**src/rtl/seg_scan_decoder.sv**
```systemverilog
// Recovers hex digits from a multiplexed active-low 7-segment bus
// and assembles them into a full word with per-digit error flags.
module seg_scan_decoder #(
  parameter int NDIG          = 4,
  parameter int STABLE_CYCLES = 4
) (
  input  logic              clk,
  input  logic              rst,
  input  logic [NDIG-1:0]   an,
  input  logic [6:0]        seg,
  output logic [4*NDIG-1:0] value,
  output logic              frame_valid,
  output logic              frame_err,
  output logic [NDIG-1:0]   digit_err
);

  localparam int CW = 8;
  localparam logic [CW-1:0] SMAX = CW'(STABLE_CYCLES);

  logic [NDIG-1:0]   an_q;
  logic [NDIG-1:0]   an_p;
  logic [6:0]        seg_q;
  logic [6:0]        seg_p;
  logic [CW-1:0]     cnt;
  logic              dwell;
  logic [NDIG-1:0]   mask;
  logic [NDIG-1:0]   sbad;
  logic [4*NDIG-1:0] snib;

  logic [NDIG-1:0] sel;
  logic            onehot;
  logic            same;
  logic            cap;
  logic            done;
  logic [3:0]      dnib;
  logic            dbad;

  assign sel    = ~an_q;
  assign onehot = (sel != '0) && ((sel & (sel - NDIG'(1))) == '0);
  assign same   = (an_q == an_p) && (seg_q == seg_p);
  assign cap    = onehot && same && !dwell && (cnt == SMAX);
  assign done   = &mask;

  always_comb begin
    dnib = 4'h0;
    dbad = 1'b0;
    case (seg_q)
      7'b1000000: dnib = 4'h0;
      7'b1111001: dnib = 4'h1;
      7'b0100100: dnib = 4'h2;
      7'b0110000: dnib = 4'h3;
      7'b0011001: dnib = 4'h4;
      7'b0010010: dnib = 4'h5;
      7'b0000010: dnib = 4'h6;
      7'b1111000: dnib = 4'h7;
      7'b0000000: dnib = 4'h8;
      7'b0010000: dnib = 4'h9;
      7'b0001000: dnib = 4'hA;
      7'b0000011: dnib = 4'hB;
      7'b1000110: dnib = 4'hC;
      7'b0100001: dnib = 4'hD;
      7'b0000110: dnib = 4'hE;
      7'b0001110: dnib = 4'hF;
      default:    dbad = 1'b1;
    endcase
  end

  always_ff @(posedge clk or posedge rst) begin
    if (rst) begin
      an_q  <= '1;
      an_p  <= '1;
      seg_q <= '1;
      seg_p <= '1;
      cnt   <= '0;
      dwell <= 1'b0;
    end else begin
      an_q  <= an;
      seg_q <= seg;
      an_p  <= an_q;
      seg_p <= seg_q;
      if (!onehot) begin
        cnt   <= '0;
        dwell <= 1'b0;
      end else if (!same) begin
        cnt   <= CW'(1);
        dwell <= 1'b0;
      end else begin
        if (cnt != SMAX)
          cnt <= cnt + CW'(1);
        if (cap)
          dwell <= 1'b1;
      end
    end
  end

  // Completion clears the mask; a same-cycle capture opens the next frame.
  always_ff @(posedge clk or posedge rst) begin
    if (rst) begin
      mask <= '0;
      sbad <= '0;
      snib <= '0;
    end else begin
      mask <= (done ? '0 : mask) | (cap ? sel : '0);
      for (int k = 0; k < NDIG; k++) begin
        if (cap && sel[k]) begin
          snib[4*k +: 4] <= dnib;
          sbad[k]        <= dbad;
        end
      end
    end
  end

  always_ff @(posedge clk or posedge rst) begin
    if (rst) begin
      value       <= '0;
      frame_valid <= 1'b0;
      frame_err   <= 1'b0;
      digit_err   <= '0;
    end else begin
      frame_valid <= done;
      if (done) begin
        value     <= snib;
        digit_err <= sbad;
        frame_err <= |sbad;
      end
    end
  end

endmodule
```
**config.mk**
```make
export PLATFORM = asap7
export DESIGN_NAME = seg_scan_decoder
export DESIGN_NICKNAME = d
export VERILOG_FILES = /design/src/rtl/seg_scan_decoder.sv
export SDC_FILE = /design/constraint.sdc
export NUM_CORES = 1
export LEC_CHECK = 0
export ABC_AREA = 1
export BUFFER_PORTS_ARGS = -buffer_cell BUFx2_ASAP7_75t_R
export CAP_MARGIN = 20
export CORE_ASPECT_RATIO = 2
export CORE_MARGIN = 0.75
export CORE_UTILIZATION = 55
export CORNER = BC
export DETAILED_ROUTE_END_ITERATION = 8
export PLACE_DENSITY = 0.76
export SLEW_MARGIN = 30
export SYNTH_ARGS = -nofsm -noshare
export SYNTH_HDL_FRONTEND = slang
export SYNTH_SLANG_ARGS = --single-unit
```
**constraint.sdc**
```tcl
# times in ps, capacitances in fF
create_clock -name clk -period 485 [get_ports clk]
set_input_delay 0 -clock clk [delete_from_list [all_inputs] [get_ports clk]]
set_output_delay 0 -clock clk [all_outputs]
set_load 3 [all_outputs]
```
**asap7_excerpts/config.mk**
```make
# Excerpt of asap7/config.mk
# The design's config.mk overrides what is set with ?=.
export DONT_USE_CELLS          = *x1p*_ASAP7* *xp*_ASAP7*
export DONT_USE_CELLS          += SDF* ICG*
export MIN_ROUTING_LAYER       ?= M2
export MIN_CLK_ROUTING_LAYER   ?= M4
export MAX_ROUTING_LAYER       ?= M7
```
**asap7_excerpts/tech.lef**
```lef
# Excerpt of asap7/lef/asap7_tech_1x_201209.lef
LAYER M2
  TYPE ROUTING ;
  DIRECTION HORIZONTAL ;
  WIDTH 0.018 ;
  PITCH 0.045 0.036 ;
END M2
LAYER M3
  TYPE ROUTING ;
  DIRECTION VERTICAL ;
  PITCH 0.036 ;
  WIDTH 0.018 ;
END M3
LAYER M4
  TYPE ROUTING ;
  DIRECTION HORIZONTAL ;
  PITCH 0.048 ;
  WIDTH 0.024 ;
END M4
LAYER M5
  TYPE ROUTING ;
  DIRECTION VERTICAL ;
  PITCH 0.048 ;
  WIDTH 0.024 ;
END M5
LAYER M6
  TYPE ROUTING ;
  DIRECTION HORIZONTAL ;
  PITCH 0.064 ;
  WIDTH 0.032 ;
END M6
LAYER M7
  TYPE ROUTING ;
  DIRECTION VERTICAL ;
  PITCH 0.064 ;
  WIDTH 0.032 ;
  TYPE ROUTING ;
  DIRECTION VERTICAL ;
END M7
# Excerpt of asap7/lef/asap7sc7p5t_28_R_1x_220121a.lef
SITE asap7sc7p5t
  CLASS CORE ;
  SIZE 0.054 BY 0.270 ;
END asap7sc7p5t
```
**asap7_excerpts/setRC.tcl**
```tcl
# Excerpt of asap7/setRC.tcl
# Resistance in kohm and capacitance in fF, per um of wire. Final timing uses extracted values instead.
set_layer_rc -layer M2 -resistance 4.62311E-02 -capacitance 1.84542E-01
set_layer_rc -layer M3 -resistance 3.63251E-02 -capacitance 1.53955E-01
set_layer_rc -layer M4 -resistance 2.03083E-02 -capacitance 1.89434E-01
set_layer_rc -layer M5 -resistance 1.93005E-02 -capacitance 1.71593E-01
set_layer_rc -layer M6 -resistance 1.18619E-02 -capacitance 1.76146E-01
set_layer_rc -layer M7 -resistance 1.25311E-02 -capacitance 1.47030E-01
set_wire_rc -signal -resistance 3.23151E-02 -capacitance 1.73323E-01
set_wire_rc -clock -resistance 5.13971E-02 -capacitance 1.44549E-01
```
**asap7_excerpts/cells.lib**
```liberty
/* An excerpt, not the whole library; the values are those that the flow read. It holds, for a
   selection of cell families, the type with the most total area after synthesis of run 1. Some
   cells of the worst setup path after layout of run 1 are included. Some of that path's arcs have
   their delay table, in full. The other tables are samples, cut to their first index points. Units
   and nominal conditions, the same in each file, are given once. Other cells, attributes and tables
   are omitted. */
/* asap7/lib/NLDM/asap7sc7p5t_SIMPLE_RVT_FF_nldm_211120.lib.gz */
library (asap7sc7p5t_SIMPLE_RVT_FF_nldm_250407) {
  delay_model : table_lookup;
  capacitive_load_unit (1,ff);
  leakage_power_unit : "1pW";
  time_unit : "1ps";
  voltage_unit : "1V";
  nom_temperature : 0;
  nom_voltage : 0.77;
  operating_conditions (FF_0.77_0) {
    process : 1;
    temperature : 0;
    voltage : 0.77;
  }
  lu_table_template (delay_template_7x7) {
    variable_1 : input_net_transition;
    variable_2 : total_output_net_capacitance;
  }
  cell (NAND3x1_ASAP7_75t_R) {
    area : 0.16038;
    cell_leakage_power : 109.163;
    leakage_power () {
      value : 109.163;
    }
    pin (Y) {
      direction : output;
      function : "(!A) + (!B) + (!C)";
      max_capacitance : 46.08;
      timing () {
        related_pin : "A";
        timing_sense : negative_unate;
        timing_type : combinational;
        cell_rise (delay_template_7x7) {
          index_1 ("5, 10, 20, 40, 80, 160, 320");
          index_2 ("0.72, 1.44, 2.88, 5.76, 11.52, 23.04, 46.08");
          values ( \
            "7.12961, 9.28674, 13.3664, 21.1675, 36.4305, 66.7343, 127.234", \
            "8.72899, 10.8343, 14.9172, 22.7867, 38.1283, 68.4893, 129.019", \
            "11.1919, 13.8669, 18.2093, 26.0992, 41.4956, 71.9561, 132.534", \
            "14.7761, 18.2424, 23.8799, 32.908, 48.3704, 78.898, 139.546", \
            "20.2389, 24.7138, 32.1917, 43.9108, 62.196, 92.8937, 153.411", \
            "28.9161, 34.7815, 44.5006, 59.8166, 83.8355, 120.64, 181.924", \
            "43.3181, 50.9037, 63.4919, 83.7438, 115.192, 163.625, 237.752" \
          );
        }
      }
    }
    pin (A) {
      direction : input;
      capacitance : 1.42068;
    }
    pin (B) {
      direction : input;
      capacitance : 1.38196;
    }
    pin (C) {
      direction : input;
      capacitance : 1.33341;
    }
  }
  cell (NOR2x1_ASAP7_75t_R) {
    area : 0.08748;
    cell_leakage_power : 45.8729;
    leakage_power () {
      value : 45.8729;
    }
    pin (Y) {
      direction : output;
      function : "(!A * !B)";
      max_capacitance : 46.08;
    }
    pin (A) {
      direction : input;
      capacitance : 1.08944;
    }
    pin (B) {
      direction : input;
      capacitance : 1.10419;
    }
  }
  cell (NOR3x2_ASAP7_75t_R) {
    area : 0.2916;
    pin (Y) {
      direction : output;
      function : "(!A * !B * !C)";
      max_capacitance : 92.16;
      timing () {
        related_pin : "A";
        timing_sense : negative_unate;
        timing_type : combinational;
        cell_fall (delay_template_7x7) {
          index_1 ("5, 10, 20, 40, 80, 160, 320");
          index_2 ("1.44, 2.88, 5.76, 11.52, 23.04, 46.08, 92.16");
          values ( \
            "6.8736, 8.78423, 12.3652, 19.2429, 32.7934, 59.7337, 113.56", \
            "8.31206, 10.2311, 13.8524, 20.7942, 34.3865, 61.3881, 115.228", \
            "10.2493, 12.7746, 16.8942, 23.8987, 37.5592, 64.5868, 118.51", \
            "12.8707, 16.1355, 21.4776, 29.9639, 43.8891, 71.0152, 125.013", \
            "16.5309, 20.7167, 27.6834, 38.7476, 55.9961, 83.9249, 137.911", \
            "21.755, 27.2284, 36.1958, 50.6947, 73.3796, 108.117, 163.877", \
            "29.2134, 36.3377, 48.2366, 66.9949, 96.6545, 142.219, 212.179" \
          );
        }
      }
    }
    pin (A) {
      direction : input;
      capacitance : 2.90047;
    }
    pin (B) {
      direction : input;
      capacitance : 2.83544;
    }
    pin (C) {
      direction : input;
      capacitance : 2.63188;
    }
  }
}
/* asap7/lib/NLDM/asap7sc7p5t_SEQ_RVT_FF_nldm_220123.lib */
library (asap7sc7p5t_SEQ_RVT_FF_nldm_220123) {
  lu_table_template (delay_template_7x7) {
    variable_1 : input_net_transition;
    variable_2 : total_output_net_capacitance;
  }
  power_lut_template (passive_power_template_7x1) {
    variable_1 : input_transition_time;
  }
  cell (DFFASRHQNx1_ASAP7_75t_R) {
    area : 0.37908;
    leakage_power () {
      value : 190.671;
    }
    pin (QN) {
      direction : output;
      function : "IQN";
      max_capacitance : 46.08;
      timing () {
        related_pin : "CLK";
        timing_sense : non_unate;
        timing_type : rising_edge;
        cell_rise (delay_template_7x7) {
          index_1 ("5, 10, 20, 40, 80, 160, 320");
          index_2 ("0.72, 1.44, 2.88, 5.76, 11.52, 23.04, 46.08");
          values ( \
            "36.9439, 40.4758, 46.3054, 55.9834, 72.4464, 103.23, 163.707", \
            "38.459, 42.001, 47.8334, 57.5094, 74.0094, 104.727, 165.441", \
            "41.1668, 44.7092, 50.5411, 60.2201, 76.7139, 107.432, 168.159", \
            "45.1073, 48.6359, 54.4694, 64.1477, 80.6348, 111.372, 172.001", \
            "50.24, 53.786, 59.6159, 69.2883, 85.7843, 116.456, 177.253", \
            "56.9003, 60.432, 66.263, 75.9417, 92.3965, 123.158, 183.723", \
            "64.9872, 68.507, 74.3301, 83.9773, 100.474, 131.281, 191.669" \
          );
        }
      }
    }
    pin (CLK) {
      direction : input;
      capacitance : 0.503152;
      internal_power () {
        when : "(!D * !RESETN * !SETN * !QN)";
        rise_power (passive_power_template_7x1) {
          index_1 ("5, 10");
          values ( \
            "0.3345, 0.32966" \
          );
        }
      }
    }
    pin (D) {
      direction : input;
      capacitance : 0.623429;
    }
    pin (RESETN) {
      direction : input;
      capacitance : 0.802909;
    }
    pin (SETN) {
      direction : input;
      capacitance : 1.16446;
    }
    ff (IQN,IQNN) {
      clear : "!SETN";
      clocked_on : "CLK";
      next_state : "!D";
      preset : "!RESETN";
    }
  }
}
```
== Word level (Yosys, flattened, before mapping) ==
Cells that the tools add are included.
Word-level totals
  flip-flop bits (word level): 77
  latch bits: 0
  memory bits (writable): 0
  bits in read-only memories: 0
  input bits: 13
  output and inout bits: 22
  word-level logic and storage cells: 71
  memories kept: 0
Operators by class
  add/subtract/negate cells: 2
  multipliers: 0
  divide/modulo/power cells: 0
  magnitude comparators: 0
  eq/ne operators: 21
  shift-type cells: 0
  mux-type cells: 10
  bitwise operators: 3
  reduce and logical (&&, ||, !) cells: 16
Operators by type and width (count)
  $pmux W4 S15: 1
  $eq A7 B7 Y1 const B: 4
  $mux W8: 3
  $eq A7 B5 Y1 const B: 3
  $eq A7 B6 Y1 const B: 3
  $reduce_or A16 Y1: 1
  $eq A7 B2 Y1 const B: 2
  $eq A7 B4 Y1 const B: 2
  $logic_and A1 B1 Y1: 9
  $add A8 B1 Y8 const B: 1
  $eq A8 B3 Y1 const B: 1
  $mux W4: 2
  $ne A8 B3 Y1 const B: 1
  $eq A7 B3 Y1 const B: 1
  $eq A7 B7 Y1: 1
  $logic_not A7 Y1: 1
  $ne A3 B2 Y1 const B: 2
  $and A4 B4 Y4: 1
  $eq A4 B4 Y1: 1
  $logic_not A4 Y1: 1
  $mux W1: 4
  $not A4 Y4: 1
  $or A4 B4 Y4: 1
  $reduce_and A4 Y1: 1
  4 further kinds: 4

== Logic depth before layout (Yosys ltp) ==
Gate-level depths: netlist of run 1.
  depth in word-level cells: 11
  gate-level depth with buffers: 11
  mapped depth without buffers: 10

== Least setup slack after synthesis of run 1 ==
Ideal clock, no wire load.
  kind: reg2reg
  start: register seg_q[3]
  end: register snib[10]
  setup time: 14.9 ps
  arrival: 198.1 ps
  data required time: 470.1 ps
  path slack: 272.0 ps
  cell stages (with the launch flop): 10
  path buffers: 1
  period minus slack after synthesis: 213.0 ps
  path through: DFFASRHQNx1 -> XNOR2x2 -> NAND2x1 -> NOR2x1 -> NAND2x1 -> NOR3x2 -> NAND3x2 -> BUFx6f -> OAI21x1 -> NAND2x2
On the way
  word-level cells in the longest chain between the ends: 6
  elaborated cells on any way between the ends: 22
  those cells by class: eq/ne (15); mux (1); reduce/logical (6)
Ends and longest elaborated chain
  start: declaration: RTL line 22  | logic [6:0] seg_q;
  start signal: assignment: RTL line 78  | seg_q <= seg;
  $eq A7 B7 Y1: RTL line 40  | assign same = (an_q == an_p) && (seg_q == seg_p);
  $logic_and A1 B1 Y1: RTL line 40
  $logic_and A1 B1 Y1 (3 in a row): RTL line 41  | assign cap = onehot && same && !dwell && (cnt == SMAX);
  $logic_and A1 B1 Y1: RTL line 105  | if (cap && sel[k]) begin
  end signal: indexed assignment: RTL line 106  | snib[4*k +: 4] <= dnib;
  end: declaration: RTL line 28  | logic [4*NDIG-1:0] snib;
Parallel ways exist; a longest one is shown, timed or not.
A chain may end at the register's enable or synchronous reset.

== Final worst setup path of run 1 ==
  start: register an_q[3]
  end: register snib[10]
On the way
  word-level cells in the longest chain between the ends: 9
  elaborated cells on any way between the ends: 12
  those cells by class: add/sub (1); eq/ne (1); bitwise (2); reduce/logical (8)
Ends and longest elaborated chain
  start: declaration: RTL line 20  | logic [NDIG-1:0] an_q;
  start signal: assignment: RTL line 77  | an_q <= an;
  $not A4 Y4: RTL line 38  | assign sel = ~an_q;
  $sub A4 B1 Y4: RTL line 39  | assign onehot = (sel != '0) && ((sel & (sel - NDIG'(1))) == '0);
  $and A4 B4 Y4: RTL line 39
  $logic_not A4 Y1: RTL line 39
  $logic_and A1 B1 Y1: RTL line 39
  $logic_and A1 B1 Y1 (*) (3 in a row): RTL line 41
  $logic_and A1 B1 Y1 (*): RTL line 105
Every way passes the cells marked *; elsewhere a longest branch is shown, timed or not.

== Use of the excerpt's cells after synthesis of run 1 ==
Instances and area
  DFFASRHQNx1: count 77, area of all instances 29.189 sq um
  NOR2x1: count 45, area of all instances 3.937 sq um
  NAND3x1: count 23, area of all instances 3.689 sq um
  NOR3x2: count 2, area of all instances 0.583 sq um
  other types (30): count 243, area of all instances 23.634 sq um
  all cells: count 390, area of all instances 61.032 sq um

== Cell delays on the worst setup path of the routed design of run 1 ==
With extracted wires. A load is pins plus wire; the timer also models wire resistance, so a delay can differ from the table's value at that load.
Launch
  kind: reg2reg
  launch clock arrival: 47.3 ps
Arc by arc
  DFFASRHQNx1: pins CLK -> QN, transitions rise -> rise, input wire delay 0.0 ps, input transition 17.9 ps, fanout 9, output load 13.10 fF, cell delay 79.3 ps, arrival at the output 126.7 ps
  XOR2x2: pins A -> Y, transitions rise -> fall, input wire delay 2.4 ps, input transition 88.9 ps, fanout 1, output load 1.32 fF, cell delay 37.4 ps, arrival at the output 166.5 ps
  AOI22x1: pins B1 -> Y, transitions fall -> rise, input wire delay 0.1 ps, input transition 10.4 ps, fanout 3, output load 6.05 fF, cell delay 23.8 ps, arrival at the output 190.5 ps
  INVx3: pins A -> Y, transitions rise -> fall, input wire delay 1.1 ps, input transition 44.1 ps, fanout 1, output load 2.60 fF, cell delay 10.0 ps, arrival at the output 201.5 ps
  NAND3x2: pins C -> Y, transitions fall -> rise, input wire delay 0.2 ps, input transition 13.2 ps, fanout 6, output load 9.00 fF, cell delay 24.1 ps, arrival at the output 225.9 ps
  NOR3x2: pins A -> Y, transitions rise -> fall, input wire delay 0.8 ps, input transition 38.0 ps, fanout 20, output load 30.47 fF, cell delay 49.6 ps, arrival at the output 276.3 ps
  NAND3x1: pins A -> Y, transitions fall -> rise, input wire delay 6.4 ps, input transition 94.3 ps, fanout 1, output load 2.25 fF, cell delay 30.9 ps, arrival at the output 313.6 ps
  NAND2x2: pins B -> Y, transitions rise -> fall, input wire delay 0.2 ps, input transition 34.6 ps, fanout 1, output load 0.68 fF, cell delay 7.1 ps, arrival at the output 320.9 ps
End of the path
  arrival: 320.9 ps
  data required time: 529.1 ps
  path slack: 208.2 ps

==> results of run 1 <==
## cells in the final DEF, fill, tap and decap left out, drive strengths merged
cell	netlist	routed
AOI21	3	3
XNOR2	4	4
OA211	1	1
NOR3	3	3
OA21	6	6
OAI21	23	23
OA22	1	1
DFFASRHQN	77	77
AND2	6	6
OAI22	4	4
NAND2	42	42
OR4	3	3
NOR2	45	45
AND4	1	1
NAND3	28	28
AOI22	1	1
INV	76	81
XOR2	13	13
OR5	1	1
BUF	16	106
AND3	13	13
TIEHI	1	77
AO21	22	22
## per-layer routing
metal | wire, µm | part of all wire | GRT usage
M7 | 0 | 0 | 0
M4 | 59 | 0.064 | 0.0275
M3 | 569 | 0.62 | 0.208
M6 | 0 | 0 | 0
M2 | 263 | 0.29 | 0.157
M5 | 26 | 0.028 | 0.0315
## power groups by stage
stage	logic, µW	clock network, µW	registers (µW)
after floorplan	42.8	0	157
after global placement	40.3	0	161
after detailed placement	40.6	0	162
after CTS	50.8	155	157
after global routing	54.1	161	157
final	51.4	153	157
## flip-flops by register name, indices dropped and copies added (netlist names)
name	count
snib	16
an_p	4
seg_p	7
mask	4
an_q	4
digit_err	4
seg_q	7
frame_err	1
cnt	8
dwell	1
value	16
frame_valid	1
sbad	4
## stage by stage
stage,std cells,worst slack (ps),hold slack [ps],instance area [µm²]
2_1_floorplan,466,258,-9.97,64.4
3_3_place_gp,594,215,1.06,67.7
3_5_place_dp,594,212,1.09,67.7
4_1_cts,669,210,6.25,73.6
5_1_grt,669,201,6.14,73.6
6_report,669,208,6.79,73.6
## worst min path at each step
stage / cells past startpoint / endpoint / slack (ps) / start
5_1_grt: 6 / seg_q[3] / 6 / seg[3]
4_1_cts: 5 / dwell / 6 / rst
2_1_floorplan: 0 / an_q[0] / -10 / an[0]
3_3_place_gp: 1 / seg_q[1] / 1 / seg[1]
3_5_place_dp: 1 / seg_q[4] / 1 / seg[4]
6_report: 5 / dwell / 7 / rst
## kinds of logic after synthesis
family	share of synthesized area
xor gates and xnor gates	0.0471
buffers and inverters	0.0999
and+or+nand+nor	0.267
other	0.000717
AOI/OAI and AO/OA	0.108
DFF	0.478
## critical path, delay by kind of cell (launching register included)
family	cells	cell delay, ps
compound gates	1	24
xor+xnor	1	37
buf+inv	1	10
flops	1	79
simple gates	4	112
## final cells by class
type,instances,area share
sequential,77,0.397
multi-input combinational,220,0.349
timing repair buffer,95,0.0945
inverter,76,0.0487
tie,77,0.0458
tap,108,0.0428
clock buffer,11,0.0166
clock inverter,5,0.00555
==> results.yml, run 1 <==
run_status:
  outcome: "finished clean"
critical_path:
  crit_chain: "XOR2x2, AOI22x1, INVx3, NAND3x2, NOR3x2, NAND3x1, NAND2x2"
  critical_path.startpoint: "an_q[3]"
  cp_max_fo: 20
  cp-end-kind: "flop"
  r2r_slack_ps: 208
  start_kind: "flop"
  critPathMaxStageDelay_ps: 79
  reg2reg_depth: 7
  r2r-start: "an_q[3]"
  critical_path_arrival_ps: 321
  crit_type: "reg -> reg"
  endpoint: "snib[10]"
  critical_path_required_ps: 529
  r2r_end: "snib[10]"
  cp_slowest_cell: "DFFASRHQNx1"
power_and_ir_drop:
  switchingPower_uw: 124
  power_frac_clock: 0.424
  p_leak_uw: 0.0340
  total_power_uw: 362
  ir_drop_v: 0.00133
  intPower_uw: 237
  powerDensity_nw_per_um2: 4920
  p_comb_frac: 0.142
  p_seq_frac: 0.434
  switching_share: 0.344
die:
  core_area_um2: 108
  dieArea_um2: 147
  num_io_pins: 35
  dieHeight_um: 16.4
  die_w_um: 8.95
  initial_core_util: 0.566
  rows: 54
sta:
  worst_pin_slew_ps: 115
  min_period_over_period: 0.571
  finalSetupTns_ps: 0
  drv_slew: 0
  fin_crit_ps: 277
  final-hold-violation-count: 0
  maxSlewHeadroom: 0.640
  rsz0062_at_grt: "false"
  final-setup-viol-count: 0
  fin_skew_ps: 3.96
  clock.fmax_ghz: 3.61
final_layout:
  nFillCells: 554
  drive_gt1_frac: 0.289
  seq_area_um2: 29.2
  syn_to_final_growth_pct: 20.6
  n_antenna_cell: 0
  final_core_util: 0.682
  multi_input_area_um2: 25.7
  nets: 569
logic_synthesis:
  ys_ff_latch: 77
  netlist_top_cells_count: "77 x DFFASRHQNx1, 63 x INVx1, 45 x NOR2x1"
  ys.flop_type: "DFFASRHQNx1"
  yosysUniqueCellTypes: 34
  synth.largest_area_cell: "DFFASRHQNx1"
  yosysWarnings: 1
  yosysTopAreaCellShare: 0.478
  synthCells: 390
  yosysSeqAreaShare: 0.478
  syn_area_um2: 61.0
  async_flop_share: 1.00
  synth_area_leaders: "DFFASRHQNx1 48%, NOR2x1 6.5%, NAND3x1 6.0%"
  yosysMostFrequentCell: "DFFASRHQNx1"
  syn_area_per_cell_um2: 0.156
routing:
  drt-vias-per-instance: 5.37
  drt.antenna.violating_nets: 0
  drc_errors: 0
  wl_um: 919
  drt_iter0_markers: 20
  first_pass_iters: 3
  post_drt_wl_per_cell_um: 1.37
  num_vias: 3590
clocking:
  cts_buffers: 9
  cts_setup_buffers: 0
  clk_latency_ps: 49
  cts.hold.buffers_added: 59
  clockBufferDepth: 2
  cts_tree: "done"
  cts_resized: 0
  cts_sinks: 77
  clk_pin_slew_worst_paths_ps: 18
  clock-root-buffer: "BUFx4"
  htree_levels: 3
grt:
  overflow: 0
  grt_max_degree: 45
  grt_pass1_vias: 3653
  grt_pass1_wl_um: 1610
  grt_use_total: 0.0879
run:
  cap_viol_max_count: 0
place:
  gp_congestion: 0.550
  dp_hpwl_um: 682
  io_buffers: 34
worst_hold_path:
  hp-class: "in -> async"
(Power assumes the default switching activity.)
==> run 2, diff against run 1 <==
--- a/config.mk
+++ b/config.mk
@@ -5,7 +5,7 @@
 export SDC_FILE = /design/constraint.sdc
 export NUM_CORES = 1
 export LEC_CHECK = 0
-export ABC_AREA = 1
+export ABC_AREA = 0
 export BUFFER_PORTS_ARGS = -buffer_cell BUFx2_ASAP7_75t_R
 export CAP_MARGIN = 20
 export CORE_ASPECT_RATIO = 2
==> constraint.sdc (replaced) <==
# times in ps, capacitances in fF
create_clock -name clk -period 267 [get_ports clk]
set_input_delay 0 -clock clk [delete_from_list [all_inputs] [get_ports clk]]
set_output_delay 0 -clock clk [all_outputs]
set_load 3 [all_outputs]
==> run 2 against run 1 <==
Effect of this change: sequential power grew 77%; critical endpoint is now snib[1]; non-clock buffer count rose by 6; clock skew fell by 1.0 ps; highest routed layer unchanged; register-to-register slack got worse by 190 ps; largest power group is now the clock network.
==> results.yml, run 2 <==
run_status:
  outcome: "finished clean"
sta:
  fin_skew_ps: 2.95
  rsz0062_at_grt: "false"
  final-setup-viol-count: 0
  maxSlewHeadroom: 0.511
  finalSetupTns_ps: 0
  final-hold-violation-count: 0
  fin_ws_ps: 23.2
  clock.fmax_ghz: 4.10
  holdWs_ps: 2.65
  fin_crit_ps: 244
  drv_slew: 0
  worst_pin_slew_ps: 157
  min_period_over_period: 0.913
die:
  num_io_pins: 35
  initial_core_util: 0.563
  rows: 50
  dieArea_um2: 128
  die_w_um: 8.38
  core_area_um2: 92.6
  dieHeight_um: 15.3
routing:
  drt_iter0_markers: 52
  route.m3.wl_um: 497
  drc_errors: 0
  drt.antenna.violating_nets: 0
  post_drt_wl_per_cell_um: 1.41
  drt-vias-per-instance: 5.61
  m4_length_um: 55
  num_vias: 3358
  first_pass_iters: 3
  wl_um: 845
  wl_m2_um: 270
  top_layer: "M5"
power_and_ir_drop:
  p_leak_uw: 0.0332
  powerDensity_nw_per_um2: 10100
  ir_drop_v: 0.00307
  total_power_uw: 668
clocking:
  cts_buffers: 9
  clk_pin_slew_worst_paths_ps: 18
  cts_tree: "done"
  clock-root-buffer: "BUFx4"
  htree_levels: 3
  cts_resized: 0
  clockBufferDepth: 2
  clk_latency_ps: 47
  cts_sinks: 77
logic_synthesis:
  syn_area_um2: 52.1
  yosysTopAreaCellShare: 0.560
  netlist_top_cells_count: "77 x DFFASRHQNx1, 43 x NAND2x1, 42 x INVx1"
  async_flop_share: 1.00
  yosysSeqAreaShare: 0.560
  yosysWarnings: 1
  synth.largest_area_cell: "DFFASRHQNx1"
  synthCells: 322
  yosysUniqueCellTypes: 30
  yosysMostFrequentCell: "DFFASRHQNx1"
  syn_area_per_cell_um2: 0.162
  synth_area_leaders: "DFFASRHQNx1 56%, OA21x2 7.8%, NAND2x1 7.2%"
  ys_ff_latch: 77
  ys.flop_type: "DFFASRHQNx1"
critical_path:
  reg2reg_depth: 6
  r2r-start: "an_q[1]"
  cp.depth: 6
  endpoint: "snib[1]"
  critical_path_arrival_ps: 277
  crit_type: "reg -> reg"
  critical_path.startpoint: "an_q[1]"
  cp_max_fo: 10
  worst-path-buf-inv: 0
  cp_common_cell: "OR4x1"
  start_kind: "flop"
  path_delay_family: "simple AND/OR/NAND/NOR gates"
  crit_chain: "XOR2x2, OR4x1, OR3x2, OR4x1, NAND2x1, OA21x2"
  cp_slowest_cell: "DFFASRHQNx1"
  cp-end-kind: "flop"
  r2r_slack_ps: 23
  critical_path_required_ps: 301
  critPathMaxStageDelay_ps: 58
  r2r_end: "snib[1]"
final_layout:
  drive_gt1_frac: 0.383
  final_common_cell: "BUFx2"
  nets: 507
  syn_to_final_growth_pct: 26.8
  layout.cells.most_common_list: "91 x BUFx2, 77 x DFFASRHQNx1, 77 x TIEHIx1, 43 x NAND2x1, 41 x INVx1"
  top_regs: "snib x16, value x16, cnt x8"
  n_antenna_cell: 0
place:
  dp_hpwl_um: 602
  io_buffers: 34
  dp_slack_ps: 28.3
  gp_congestion: 0.536
worst_hold_path:
  hp-class: "in -> async"
grt:
  grt_pass1_vias: 3197
  grt_pass1_wl_um: 1430
  overflow: 0
  grt_max_degree: 44
  grt_use_total: 0.0892
run:
  cap_viol_max_count: 0
==> run 2: metrics by stage <==
step | instance area, µm² | utilization | std cells
after detailed placement | 60.1 | 0.649 | 527
after global placement | 60.1 | 0.649 | 527
after floorplan | 55.5 | - | 398
final | 66.1 | 0.714 | 599
after CTS | 66.1 | 0.714 | 599
after global routing | 66.1 | 0.714 | 599
==> run 2: worst min path at each step <==
stage            from        to  depth (start not counted)
6_report          rst   mask[3]                          3
2_1_floorplan   an[0]   an_q[0]                          0
5_1_grt           rst   mask[3]                          3
3_5_place_dp   seg[2]  seg_q[2]                          1
4_1_cts           rst   mask[3]                          3
3_3_place_gp    an[2]   an_q[2]                          1
==> run 2: what timing repair did <==
action,in CTS,in global routing
setup buffers,0,0
hold endpoints to repair,30,0
endpoints found under the setup margin,0,0
hold buffers,56,0
==> run 2: logic make-up after synthesis <==
kind of cell | Yosys count | share of synthesized area
AO/OA/AOI/OAI | 60 | 0.123
XOR/XNOR | 14 | 0.0439
buffers and inverters | 58 | 0.0691
flip-flops | 77 | 0.560
other | 1 | 0.000839
AND/OR/NAND/NOR | 112 | 0.203
==> run 2: worst register-to-register path, delay by kind of cell (launching register included) <==
family | cells | stage delay (ps)
compound gates | 1 | 18
xor+xnor | 1 | 28
flops | 1 | 58
simple gates | 4 | 127
==> run 2: power breakdown <==
group / switching, µW / total [µW] / internal (µW)
clock: 146 / 311 / 165
combinational: 43.0 / 79.6 / 36.5
sequential: 6.52 / 278 / 271
==> run 2: area by class of cell <==
type | count | area (µm²)
clock inverter | 2 | 0.160
tap | 100 | 2.92
sequential | 77 | 29.2
fill | 448 | 26.5
inverter | 42 | 1.85
tie | 77 | 3.37
clock buffer | 14 | 1.75
multi-input combinational | 186 | 19.3
timing repair buffer | 101 | 7.58
==> run 2: routing by layer <==
metal	up-vias	global-route usage
M6	0	0
M7	-	0
M3	145	0.204
M5	0	0.0283
M1	1320	-
M4	21	0.0309
M2	1872	0.169
==> run 3, diff against run 2 <==
--- a/config.mk
+++ b/config.mk
@@ -9,7 +9,6 @@
 export BUFFER_PORTS_ARGS = -buffer_cell BUFx2_ASAP7_75t_R
 export CAP_MARGIN = 20
 export CORE_ASPECT_RATIO = 2
-export CORE_MARGIN = 0.75
 export CORE_UTILIZATION = 55
 export CORNER = BC
 export DETAILED_ROUTE_END_ITERATION = 8
==> constraint.sdc (replaced) <==
# times in ps, capacitances in fF
create_clock -name clk -period 280 [get_ports clk]
set_input_delay 0 -clock clk [delete_from_list [all_inputs] [get_ports clk]]
set_output_delay 0 -clock clk [all_outputs]
set_load 3 [all_outputs]
==> run 3 against run 2 <==
Effect of this change: die area increased by 9.4%; via count increased by 2.4%; hold slack got worse by 2.1 ps; flip-flop and latch count unchanged; core utilization decreased by 0.47 points; sequential power decreased by 5%; critical path depth unchanged; setup slack improved by 9.0 ps; final area decreased by 0.66%; register-to-register slack improved by 9 ps; combinational power decreased by 4.4%; critical path type unchanged; critical endpoint is now snib[10]; largest power group is now sequential cells.
==> results.yml, run 3 (same netlist as run 2, synthesis figures left out) <==
sta:
  final-setup-viol-count: 0
  clock.fmax_ghz: 4.04
  fin_skew_ps: 4.02
  maxSlewHeadroom: 0.501
  fin_crit_ps: 248
  final-hold-violation-count: 0
  worst_pin_slew_ps: 160
  finalSetupTns_ps: 0
  rsz0062_at_grt: "false"
  drv_slew: 0
  min_period_over_period: 0.885
die:
  initial_core_util: 0.563
  num_io_pins: 35
  rows: 50
  die_w_um: 8.88
  dieHeight_um: 15.8
  dieArea_um2: 140
  core_area_um2: 92.6
grt:
  grt_max_degree: 44
  overflow: 0
  grt_util_m2: 0.148
  grt_pass1_vias: 3156
  top_usage_layer: "M3"
  use_m4: 0.0258
  grtUsagem3: 0.193
  grt_use_total: 0.0828
  grt_pass1_wl_um: 1450
critical_path:
  cp_slowest_cell: "DFFASRHQNx1"
  critPathMaxStageDelay_ps: 59
  r2r_slack_ps: 32
  cp_common_cell: "OR4x1"
  crit_chain: "XOR2x2, OR4x1, OR3x2, OR4x1, NAND2x1, OA21x2"
  cp-end-kind: "flop"
  critical_path.startpoint: "an_q[1]"
  path_delay_family: "simple AND/OR/NAND/NOR gates"
  crit_type: "reg -> reg"
  r2r-start: "an_q[1]"
  reg2reg_depth: 6
  critical_path_required_ps: 314
  worst-path-buf-inv: 0
  r2r_end: "snib[10]"
  cp.depth: 6
  critical_path_arrival_ps: 282
  endpoint: "snib[10]"
  start_kind: "flop"
  cp_max_fo: 10
clocking:
  cts_resized: 0
  htree_levels: 3
  clk_pin_slew_worst_paths_ps: 19
  clk_latency_ps: 48
  clockBufferDepth: 2
  cts_setup_buffers: 0
  cts_tree: "done"
  cts_buffers: 9
  clock-root-buffer: "BUFx4"
  cts_sinks: 77
routing:
  drt-vias-per-instance: 5.76
  m4_length_um: 65
  wl_m2_um: 276
  wl_um: 886
  drt.antenna.violating_nets: 0
  drc_errors: 0
  route.m3.wl_um: 513
  first_pass_iters: 4
  post_drt_wl_per_cell_um: 1.48
  drt_iter0_markers: 54
  num_vias: 3440
place:
  io_buffers: 34
  place_area_um2: 60.0
  gp_congestion: 0.540
  dp_hpwl_um: 628
final_layout:
  syn_to_final_growth_pct: 26.0
  fin_area_um2: 65.7
  layout.cells.most_common_list: "91 x BUFx2, 77 x DFFASRHQNx1, 77 x TIEHIx1, 43 x NAND2x1, 41 x INVx1"
  final_common_cell: "BUFx2"
  nets: 505
  top_regs: "snib x16, value x16, cnt x8"
  n_antenna_cell: 0
  final_core_util: 0.709
  drive_gt1_frac: 0.380
power_and_ir_drop:
  p_leak_uw: 0.0327
  powerDensity_nw_per_um2: 9110
  ir_drop_v: 0.00232
run:
  cap_viol_max_count: 0
worst_hold_path:
  hp-class: "in -> async"
run_status:
  outcome: "finished clean"
-- run 3: stage by stage --
step | hold WS (ps) | power (µW) | instances | setup slack (ps)
after floorplan | -9.97 | 321 | 398 | 53.5
after global placement | 1.06 | 330 | 525 | 39.5
after detailed placement | 1.12 | 331 | 525 | 38.2
after CTS | 0.712 | 601 | 597 | 34.1
after global routing | 2.23 | 617 | 597 | 27.2
final | 0.518 | 598 | 597 | 32.2
-- run 3: how the worst min path moves through the flow --
stage                     endpoint   start
after floorplan            an_q[0]   an[0]
after global placement    seg_q[1]  seg[1]
after detailed placement  seg_q[6]  seg[6]
after CTS                 value[6]     rst
after global routing      value[6]     rst
final                     value[6]     rst
-- run 3: cell type report --
class | instances | area (µm²)
flip-flops and latches | 77 | 29.2
clock inverters | 5 | 0.423
fillers | 457 | 26.9
multi-input cells | 186 | 19.3
tie cells | 77 | 3.37
repair buffers | 99 | 7.46
clock buffers | 11 | 1.17
well taps | 100 | 2.92
inverters | 42 | 1.85
-- run 3: what timing repair did --
item / 4_1_cts / 5_1_grt
setup endpoints to repair: 0 / 0
endpoints found under the hold margin: 31 / 0
hold buffers: 56 / 0
-- run 3: report_power, final --
| part | switching (µW) | internal, µW |
|---|---|---|
| logic | 41.3 | 34.8 |
| clock network | 149 | 108 |
| registers | 6.43 | 258 |
| total | 197 | 401 |
-- run 3: per-layer routing --
layer | share of wire | vias to the layer above
M5 | 0.035 | 0
M4 | 0.073 | 31
M7 | 0 | -
M1 | - | 1314
M3 | 0.58 | 162
M2 | 0.31 | 1933
M6 | 0 | 0
-- run 3: tightest hold or removal path: cells and delay by family --
kind	cells	cell delay [ps]
buffers and inverters	3	76
